<file path="src/rtl/bnn_layer_sequencer.sv">
// Top-level scheduler for the BNN pipeline: steps LOAD -> LAYER_1..3 -> DONE,
// issues one-cycle layer resets, qualifies sticky done flags and runs a per-layer watchdog.
module bnn_layer_sequencer #(
   parameter int TIMEOUT_CYCLES = 1024
) (
   input  logic        clk,
   input  logic        rst_n,
   input  logic        start,
   input  logic        abort,
   input  logic        load_done,
   input  logic        l1_done,
   input  logic        l2_done,
   input  logic        l3_done,
   output logic [2:0]  state,
   output logic        l1_rst_n,
   output logic        l2_rst_n,
   output logic        l3_rst_n,
   output logic        busy,
   output logic        result_valid,
   output logic        timeout_err,
   output logic [15:0] cycle_count
);

   typedef enum logic [2:0] {
      S_IDLE    = 3'b000,
      S_LOAD    = 3'b001,
      S_LAYER_1 = 3'b010,
      S_LAYER_2 = 3'b011,
      S_LAYER_3 = 3'b100,
      S_DONE    = 3'b101,
      S_ERROR   = 3'b110
   } state_t;

   localparam logic [15:0] PHASE_LIMIT = 16'(TIMEOUT_CYCLES - 1);

   state_t      cur, nxt;
   logic [15:0] phase, nxt_phase;
   logic [15:0] nxt_count;
   logic        cur_busy;

   // Done is trusted only from phase 2, after the phase-0 reset has cleared any stale flag.
   always_comb begin
      nxt       = cur;
      nxt_phase = 16'd0;
      nxt_count = cycle_count;
      cur_busy  = (cur == S_LOAD) || (cur == S_LAYER_1) ||
                  (cur == S_LAYER_2) || (cur == S_LAYER_3);

      if (cur_busy && (cycle_count != 16'hFFFF))
         nxt_count = cycle_count + 16'd1;

      if (abort) begin
         nxt = S_IDLE;
      end else begin
         case (cur)
            S_IDLE, S_DONE, S_ERROR: begin
               if (start) begin
                  nxt       = S_LOAD;
                  nxt_count = 16'd0;
               end
            end
            S_LOAD:    if (load_done) nxt = S_LAYER_1;
            S_LAYER_1: begin
               if (l1_done && (phase >= 16'd2)) nxt = S_LAYER_2;
               else if (phase == PHASE_LIMIT)   nxt = S_ERROR;
            end
            S_LAYER_2: begin
               if (l2_done && (phase >= 16'd2)) nxt = S_LAYER_3;
               else if (phase == PHASE_LIMIT)   nxt = S_ERROR;
            end
            S_LAYER_3: begin
               if (l3_done && (phase >= 16'd2)) nxt = S_DONE;
               else if (phase == PHASE_LIMIT)   nxt = S_ERROR;
            end
            default:   nxt = S_IDLE;
         endcase
      end

      if (nxt == cur)
         nxt_phase = (phase == 16'hFFFF) ? phase : phase + 16'd1;
   end

   always_ff @(posedge clk or negedge rst_n) begin
      if (!rst_n) begin
         cur          <= S_IDLE;
         phase        <= 16'd0;
         cycle_count  <= 16'd0;
         l1_rst_n     <= 1'b0;
         l2_rst_n     <= 1'b0;
         l3_rst_n     <= 1'b0;
         busy         <= 1'b0;
         result_valid <= 1'b0;
         timeout_err  <= 1'b0;
      end else begin
         cur          <= nxt;
         phase        <= nxt_phase;
         cycle_count  <= nxt_count;
         l1_rst_n     <= (nxt == S_LAYER_1) && (nxt_phase != 16'd0);
         l2_rst_n     <= (nxt == S_LAYER_2) && (nxt_phase != 16'd0);
         l3_rst_n     <= (nxt == S_LAYER_3) && (nxt_phase != 16'd0);
         busy         <= (nxt == S_LOAD) || (nxt == S_LAYER_1) ||
                         (nxt == S_LAYER_2) || (nxt == S_LAYER_3);
         result_valid <= (nxt == S_DONE);
         timeout_err  <= (nxt == S_ERROR);
      end
   end

   assign state = cur;

endmodule

</file>
<file path="config.mk">
export PLATFORM = ihp-sg13g2
export DESIGN_NAME = bnn_layer_sequencer
export DESIGN_NICKNAME = d
export VERILOG_FILES = /design/src/rtl/bnn_layer_sequencer.sv
export SDC_FILE = /design/constraint.sdc
export NUM_CORES = 1
export LEC_CHECK = 0
export BUFFER_PORTS_ARGS = -buffer_cell sg13g2_buf_1
export CAP_MARGIN = 15
export CELL_PAD_IN_SITES_DETAIL_PLACEMENT = 1
export CELL_PAD_IN_SITES_GLOBAL_PLACEMENT = 1
export CORE_ASPECT_RATIO = 1.1
export CORE_MARGIN = 24
export CORE_UTILIZATION = 50
export DETAILED_ROUTE_END_ITERATION = 10
export GPL_TIMING_DRIVEN = 0
export PLACE_DENSITY = 0.95
export SYNTH_ARGS = -nofsm -noshare
export SYNTH_HDL_FRONTEND = slang
export SYNTH_SLANG_ARGS = --single-unit
</file>
<file path="constraint.sdc">
create_clock -name clk -period 4.56 [get_ports clk]
set_input_delay 0.228 -clock clk [delete_from_list [all_inputs] [get_ports clk]]
set_output_delay 0.228 -clock clk [all_outputs]
set_load 0.02 [all_outputs]
</file>
==> reports/qor.txt, run 1 <==
status: finished clean
leakage dissipation: 202 nW
die area: 20,000 µm²
fillers: 589
Sw Ratio: 0.214
Worst path most repeated cell: buf_1
crit path kind: flip-flop to flip-flop
Layout Skew: 6.48 ps
fin crit share: 0.493
Worst path max stage delay: 380 ps
placed cell count: 319
Port Buffers: 32
relative slew slack: 0.835
RSZ-0062 raised after global routing: false
max-slew violations: 0
fin util: 0.584
Clk pin slew, worst setup/hold paths: 50 ps
Die W: 137 µm
crit-path max FO: 8
crit-path cells: buf_8, buf_1, nor4_2, nand4_1, buf_4, buf_1, a21o_1, and3_1, nor4_2, buf_8, buf_1, and3_1
Mean Syn Cell Area: 16.2 µm²
Data required, critical path: 4670 ps
post-DP HPWL: 7.17 mm
vias in the first global route: 2,265
top-count cell post-synth: dfrbpq_1
final non-filler cell total: 335
Max Cap Viol: 0
DRT iter0 DRCs: 145
initial antenna violation count: 0
Hold Vio Cnt, Final: 0
area leader, netlist: dfrbpq_1
Synth Warn #: 1
Least-Margin Pin Slew: 413 ps
synth top area cells: dfrbpq_1 46%, and3_1 6.1%, nand2_1 4.5%, nor2_1 4.0%, a21oi_1 3.9%
TAP cells: 0
syn nets: 277
CTS Hold Bufs: 0
CP Launch Type: flip-flop
Arrival @ worst endpoint: 2360 ps
# setup viols final: 0
CTS Buf Count: 9
post-CTS sizing: 0
CP top delay family: simple AND/OR/NAND/NOR gates
setup TNS: 0 ps
WL final: 8.96 mm
Vias: 2,129
sequential area share after synthesis: 0.460
Post-Synthesis Cells: 269
Sequential Power Share: 0.653
Avg WL per Cell: 26.7 µm
first-pass GRT wire length: 14.7 mm
first drt pass iteration count: 4
Pwr per Cell Area: 169 nW/µm²
Post CTS Setup Buffer Count: 0
share of cells above drive strength 1: 0.0627
num rows: 25
Main synth FF type: dfrbpq_1
VDD IR max: 1.57 mV
clock buffer depth: 2
Commonest cells post-synth: 41 x dfrbpq_1, 27 x nand2_1, 24 x nor2_1
io pins: 33
GP Congestion: 0.540
CP Capture Type: flip-flop
number of nets with antenna violations after routing: 0
routed length on Metal2: 5.12 mm
#FFs+latches synth: 41
Diodes inserted: 0
# DRC: 0
gr ovfl total: 0
Comb pwr share: 0.149
pins over their fanout limit: 0
post-route cell area: 4900 µm²
CTS H-Tree Depth: 3
Crit-path slowest cell: nor4_2
CORE AREA: 8390 µm²
min cycle time layout: 2250 ps
Bufs and invs on worst path: 6
internal power: 0.649 mW
placed cell area: 4730 µm²
nets@finish: 338
Max Fclk: 444 MHz
CTS root buffer: buf_4
GR Util All Layers: 0.0630
Skew-Pair Late Insertion Delay: 230 ps
total power: 0.826 mW
Yosys cell types: 30
Initial Utilization: 0.520
largest net degree at the start of global routing: 9
routed vias/inst: 6.36
Hold Crit Class: input pin to flip-flop
Synth Cell Area: 4370 µm²
Metal4 WL post-DR: 206 µm
CTS sink count: 41
clock power share: 0.198
Psw: 0.177 mW
die height: 146 µm
CTS tree: built
area grow syn2layout: 12.2%
DR WL Metal3: 3.63 mm
Yosys top cell area share: 0.460
==> per-stage QoR <==
step | setup WS [ps] | hold WS [ps]
floorplan | 3100 | 284
global placement | 2870 | 293
detailed placement | 2330 | 305
CTS | 2300 | 239
global route | 2160 | 243
finish | 2310 | 256
==> path summary, 6_finish.rpt <==
path                                 startpoint              end  slack (ps)  depth (start not counted)
worst max-delay path                  phase[12]         phase[9]        2310                         12
worst min-delay path                      abort         state[0]         260                          2
worst max register to register        phase[12]         phase[9]        2310                         12
worst min register to register  cycle_count[15]  cycle_count[15]         320                          2
max in group asynchronous                 rst_n   cycle_count[1]        3730                          4
min in group asynchronous                 rst_n        phase[12]         540                          3
==> state kept, by name (all words and copies together) (netlist names) <==
name / count
timeout_err: 1
l3_rst_n: 1
cycle_count: 16
result_valid: 1
phase: 16
state: 3
busy: 1
l2_rst_n: 1
l1_rst_n: 1
==> logic make-up (layout without fill, tap and decap cells) <==
kind of cell | after synthesis | count (layout) | share of synthesized area
AO/OA/AOI/OAI | 39 | 39 | 0.0901
AND/OR/NAND/NOR | 147 | 147 | 0.332
buffers and inverters | 21 | 87 | 0.0469
XOR/XNOR | 19 | 19 | 0.0632
multiplexers | 2 | 2 | 0.00831
flip-flops | 41 | 41 | 0.460
==> power groups by stage <==
stage               Clock (mW)  Combinational, mW  Sequential [mW]
floorplan                    0             0.0722            0.551
global placement             0              0.110            0.546
detailed placement           0              0.123            0.546
CTS                      0.168              0.123            0.540
global route             0.184              0.136            0.543
finish                   0.163              0.123            0.540
==> cell type report <==
type	instances	area (µm²)	area share
Clock inverter	7	38.1	0.00778
Clock buffer	9	131	0.0267
Timing Repair Buffer	50	363	0.0741
Buffer	11	151	0.0307
Inverter	10	54.4	0.0111
Multi-Input combinational cell	207	2150	0.440
Sequential cell	41	2010	0.410
==> cells in the final DEF, fill, tap and decap left out, drive strengths merged, types with 11 or more instances in the layout <==
master	instances
nand2	27
buf	69
a21oi	19
and3	21
nor2	24
xor2	11
inv	17
nand3	14
nor2b	11
dfrbpq	41
nand4	11
==> metal layers <==
layer   global-route usage  part of all wire  up-vias
Metal2               0.171              0.57      987
Metal4                   0             0.023        0
Metal1                   -                 -     1106
Metal5                   0                 0        -
Metal3              0.0903              0.41       36
Note: power is estimated with default switching activity, not from simulation.
==> inputs of run 2 (changes only) <==
- CORE_UTILIZATION: 50 -> 42
- PLACE_DENSITY: 0.95 -> 0.87
- clock period: 4.56 -> 1.9 ns (I/O delays scaled with it)
==> run 2 against run 1 <==
Compared with the run above:
- global-route usage decreased by 0.70 points
- register-to-register slack got worse by 2200 ps
- core utilization decreased by 8.3 points
- hold slack got worse by 120 ps
- critical endpoint is now phase[6]
- highest routed layer unchanged
==> reports/qor.txt, run 2 (same netlist as run 1, synthesis figures left out) <==
CTS tree: built
setup ws final: 153 ps
WL final: 8.90 mm
CORE AREA: 9900 µm²
TAP cells: 0
number of nets with antenna violations after routing: 0
worst reg2reg path startpoint: phase[12]
Layout Skew: 9.32 ps
final non-filler cell total: 338
Hold Crit Class: input pin to flip-flop
total power: 1.99 mW
vias in the first global route: 2,224
Data required, critical path: 2000 ps
post-DP HPWL: 6.89 mm
Max Fclk: 572 MHz
Pwr per Cell Area: 402 nW/µm²
routed vias/inst: 6.43
nets@finish: 341
num rows: 27
Arrival @ worst endpoint: 1850 ps
hold path startpoint: abort
Die W: 145 µm
Vias: 2,175
leakage dissipation: 294 nW
CP Capture Type: flip-flop
fin crit share: 0.919
placed cell count: 318
io pins: 33
Skew-Pair Late Insertion Delay: 230 ps
Hold Vio Cnt, Final: 0
Avg WL per Cell: 26.3 µm
DRT iter0 DRCs: 186
area grow syn2layout: 13.5%
first drt pass iteration count: 4
commonest non-fill, non-tap cell in the layout: buf_1
die area: 22,500 µm²
Worst path most repeated cell: buf_4
Crit-path slowest cell: dfrbpq_1
Max Cap Viol: 0
first-pass GRT wire length: 14.5 mm
worst setup path startpoint: phase[12]
CTS Buf Count: 9
GR Util All Layers: 0.0559
Least-Margin Pin Slew: 437 ps
Port Buffers: 32
CTS root buffer: buf_4
min cycle time layout: 1750 ps
Diodes inserted: 0
most frequent cells in the layout: 50 x buf_1, 41 x dfrbpq_1, 27 x nand2_1, 24 x nor2_1, 21 x and3_1
max-slew violations: 0
# DRC: 0
GP Congestion: 0.524
VDD IR max: 2.78 mV
Worst path max stage delay: 190 ps
initial antenna violation count: 0
setup slack at placement: -301 ps
crit-path max FO: 8
status: finished clean
Initial Utilization: 0.441
CTS sink count: 41
setup TNS: 0 ps
crit path kind: flip-flop to flip-flop
share of cells above drive strength 1: 0.0858
gr ovfl total: 0
relative slew slack: 0.826
die height: 155 µm
Clk pin slew, worst setup/hold paths: 40 ps
clock buffer depth: 2
RSZ-0062 raised after global routing: false
crit-path cells: buf_8, buf_4, nor4_2, nand4_1, buf_4, buf_2, a22oi_1, o21ai_1, a221oi_1, buf_2, buf_4, buf_4, and3_1
fillers: 700
CP Launch Type: flip-flop
# setup viols final: 0
largest net degree at the start of global routing: 9
Final Hold Slack: 135 ps
CTS H-Tree Depth: 3
pins over their fanout limit: 0
run 2: cell count changes in the layout (fill, tap and decap cells not counted):
cell / previous run / this run
nor3_2: 0 / 1
nor3_1: 9 / 8
buf_1: 53 / 50
buf_2: 1 / 5
a21oi_2: 0 / 1
buf_4: 13 / 15
a21oi_1: 19 / 18
run 2: where the power goes:
part | internal [mW] | switching, mW
clock | 0.185 | 0.207
combinational | 0.133 | 0.168
sequential | 1.25 | 0.0509
total | 1.57 | 0.426
run 2: worst paths after layout:
path	to	slack, ps	cells past startpoint
worst max register to register	phase[6]	150	13
worst min-delay path	state[0]	140	2
worst min register to register	cycle_count[15]	320	2
worst max-delay path	phase[6]	150	13
min in group asynchronous	state[0]	260	2
max in group asynchronous	cycle_count[10]	1340	3
run 2: per-stage QoR:
step	area, µm²	util
3_5_place_dp	4720	0.477
2_1_floorplan	4370	-
4_1_cts	4920	0.497
3_3_place_gp	4600	0.465
5_1_grt	4960	0.501
6_report	4960	0.501
run 2: worst max-delay path: cells and delay by family, from the launching register on:
family | cells | cell delay [ps]
buffers and inverters | 7 | 700
flip-flops | 1 | 190
AO/OA/AOI/OAI | 3 | 340
AND/OR/NAND/NOR | 3 | 390
run 2: cell type report:
class                           count  area, µm²  area share
Clock inverter                      7       38.1     0.00769
Sequential cell                    41       2010       0.405
Timing Repair Buffer               53        406      0.0820
Clock buffer                        9        131      0.0264
Inverter                           10       54.4      0.0110
Buffer                             11        151      0.0304
Multi-Input combinational cell    207       2170       0.437
run 2: per-layer routing:
layer   GRT usage  vias to the layer above  wire (µm)
Metal5          0                        -          0
Metal2      0.153                     1014       5010
Metal3     0.0794                       49       3610
Metal4    0.00102                        0        283
Metal1          -                     1112          -
run 2: repair_timing:
item | 4_1_cts | 5_1_grt
hold buffers | 0 | 0
pin swaps | 1 | 3
gates resized for setup | 3 | 6
setup endpoints to repair | 16 | 22
setup buffers | 3 | 1
==> inputs of run 3 (changes only) <==
- ABC_AREA: not set -> 1
- CORE_UTILIZATION: 42 -> 40
- PLACE_DENSITY: 0.87 -> 0.86
==> run 3 against run 2 <==
Compared with the run above:
- combinational power rose by 62%
- area after synthesis fell by 8.0%
- sequential cell count did not move
- synthesized cell count rose by 3.7%
- sequential share of layout area rose by 0.38 points
- cell area fell by 0.66%
- wire length rose by 2.2%
- non-clock buffer count rose by 29
- setup slack got worse by 62 ps
- core utilization rose by 0.42 points
- critical path type unchanged
- largest power group unchanged
==> reports/qor.txt, run 3 <==
fin crit share: 0.952
Synth Cell Area: 4020 µm²
leakage dissipation: 281 nW
sequential area share after synthesis: 0.500
DR WL Metal3: 3.34 mm
register-to-register path setup slack: 90 ps
CP Capture Type: flip-flop
Post-Synthesis Cells: 279
main combinational cell family by area after synthesis: simple AND/OR/NAND/NOR gates
Max Fclk: 553 MHz
Vias: 2,113
Avg WL per Cell: 23.6 µm
VDD IR max: 4.15 mV
Skew-Pair Late Insertion Delay: 230 ps
synth top area cells: dfrbpq_1 50%, nor2_1 11%, nand2_1 8.9%, inv_1 3.8%, nor2_2 3.5%
Hold Vio Cnt, Final: 0
Pwr per Cell Area: 452 nW/µm²
DRT iter0 DRCs: 125
first-pass GRT wire length: 14.2 mm
relative slew slack: 0.899
# setup viols final: 0
CTS Hold Bufs: 0
num rows: 27
hold path startpoint: abort
Data required, critical path: 2020 ps
Hold EP: cycle_count[0]
Port Buffers: 32
min cycle time layout: 1810 ps
Layout Skew: 7.61 ps
first drt pass iteration count: 4
most frequent cells in the layout: 84 x buf_1, 59 x nor2_1, 44 x nand2_1, 38 x dfrbpq_1, 34 x inv_1
Clk pin slew, worst setup/hold paths: 50 ps
CTS H-Tree Depth: 3
Arrival @ worst endpoint: 1930 ps
setup ws final: 91.5 ps
placed cell count: 322
area grow syn2layout: 22.5%
area leader, netlist: dfrbpq_1
XOR/XNOR share of the synthesized area: 0.0361
Worst path max stage delay: 210 ps
crit-path max FO: 3
Reg area: 2010 µm²
Synth Warn #: 1
io pins: 33
Yosys top cell area share: 0.500
WL final: 9.10 mm
final non-filler cell total: 385
Main synth FF type: dfrbpq_1
setup slack at placement: -336 ps
largest net degree at the start of global routing: 9
compound-gate portion of the synthesized area: 0.0239
Least-Margin Pin Slew: 254 ps
commonest non-fill, non-tap cell in the layout: buf_1
Commonest cells post-synth: 61 x nor2_1, 49 x nand2_1, 41 x dfrbpq_1
Hold Path Cell Cnt: 3
Crit-path slowest cell: dfrbpq_2
clock buffer depth: 2
TAP cells: 0
syn nets: 287
Max Cap Viol: 0
post-DP HPWL: 6.27 mm
CTS sink count: 41
#FFs+latches synth: 41
CP Launch Type: flip-flop
number of nets with antenna violations after routing: 0
Initial Utilization: 0.412
CTS root buffer: buf_4
die height: 153 µm
Worst path most repeated cell: buf_1
CORE AREA: 9750 µm²
Yosys cell types: 24
Mean Syn Cell Area: 14.4 µm²
post-synthesis mux area share: 0
Reg2Reg Depth: 19
routed vias/inst: 5.49
setup TNS: 0 ps
post-synthesis simple-gate area fraction: 0.389
nets@finish: 388
gr ovfl total: 0
Diodes inserted: 0
CTS Buf Count: 9
fillers: 711
GP Congestion: 0.499
vias in the first global route: 2,149
share of cells above drive strength 1: 0.135
FF-to-FF End: phase[6]
status: finished clean
Bufs and invs on worst path: 13
# DRC: 0
crit-path cells: nand2_2, nor3_2, buf_1, nand3_1, buf_1, buf_1, buf_1, buf_1, buf_1, buf_1, buf_1, buf_1, buf_1, buf_1, buf_1, buf_1, xnor2_1, nor2_1, nor2_2
CP top delay family: buffers and inverters
die area: 22,000 µm²
worst reg2reg path startpoint: phase[0]
area of the multi-input gates: 1830 µm²
max-slew violations: 0
Die W: 144 µm
Hold Crit Class: input pin to flip-flop
crit path kind: flip-flop to flip-flop
initial antenna violation count: 0
routed length on Metal2: 5.36 mm
pins over their fanout limit: 0
top-count cell post-synth: nor2_1
GR Util All Layers: 0.0592
CTS tree: built
Metal4 WL post-DR: 402 µm
==> run 3: changes by cell type after synthesis, moves of 7 or more <==
cell     before  now
nor2_2        0   13
a21oi_1      19    6
nor2_1       24   61
nand2_1      27   49
nand4_1      11    4
inv_1        10   28
and3_1       21    0
==> run 3: cell families (layout without fill, tap and decap cells) <==
logic type | after synthesis | after routing
buffers and inverters | 32 | 138
AO/OA/AOI/OAI | 10 | 10
AND/OR/NAND/NOR | 186 | 186
flip-flops | 41 | 41
XOR/XNOR | 10 | 10
==> run 3: cell type report <==
cell class | count | area share
Clock inverter | 7 | 0.00774
Multi-Input combinational cell | 206 | 0.372
Buffer | 3 | 0.00921
Inverter | 29 | 0.0328
Sequential cell | 41 | 0.409
Clock buffer | 9 | 0.0265
Timing Repair Buffer | 90 | 0.142
==> run 3: worst max path at each step <==
stage	from	to	slack (ps)	depth (start not counted)
after global routing	phase[0]	phase[8]	-20	18
after CTS	phase[1]	phase[6]	0.8	23
final	phase[0]	phase[6]	90	19
after detailed placement	phase[0]	phase[8]	-340	16
after global placement	phase[1]	phase[7]	50	13
after floorplan	phase[0]	phase[0]	330	11
==> run 3: worst reg2reg max path: stages, from the launching register on <==
cell	delay (ps)
dfrbpq_2	210
nand2_2	90
nor3_2	110
buf_1	100
nand3_1	100
buf_1	100
buf_1	70
buf_1	70
buf_1	70
buf_1	80
buf_1	80
buf_1	60
buf_1	70
buf_1	60
buf_1	60
buf_1	60
buf_1	80
xnor2_1	100
nor2_1	90
nor2_2	50
==> run 3: routing by layer <==
layer,track usage,part of all wire,vias to the layer above
Metal1,-,-,1114
Metal2,0.170,0.59,950
Metal3,0.0733,0.37,49
Metal4,0.00330,0.044,0
Metal5,0,0,-
==> run 3: timing repair <==
item	CTS	global route
setup buffers	38	22
cloned	0	0
hold endpoints to repair	0	0
resized for setup	5	17
pin swaps	6	9
setup endpoints to repair	14	23
==> run 3: through the flow <==
stage	hold slack [ps]	util	power (mW)	instance area, µm²
2_1_floorplan	192	-	1.60	4020
3_3_place_gp	297	0.436	1.71	4250
3_5_place_dp	300	0.444	1.74	4330
4_1_cts	148	0.491	2.16	4790
5_1_grt	167	0.505	2.33	4920
6_report	162	0.505	2.23	4920
==> run 3: power breakdown <==
part	total [mW]	switching, mW	internal, mW
registers	1.34	0.0517	1.28
clock network	0.402	0.216	0.185
logic	0.488	0.292	0.196
total	2.23	0.560	1.67
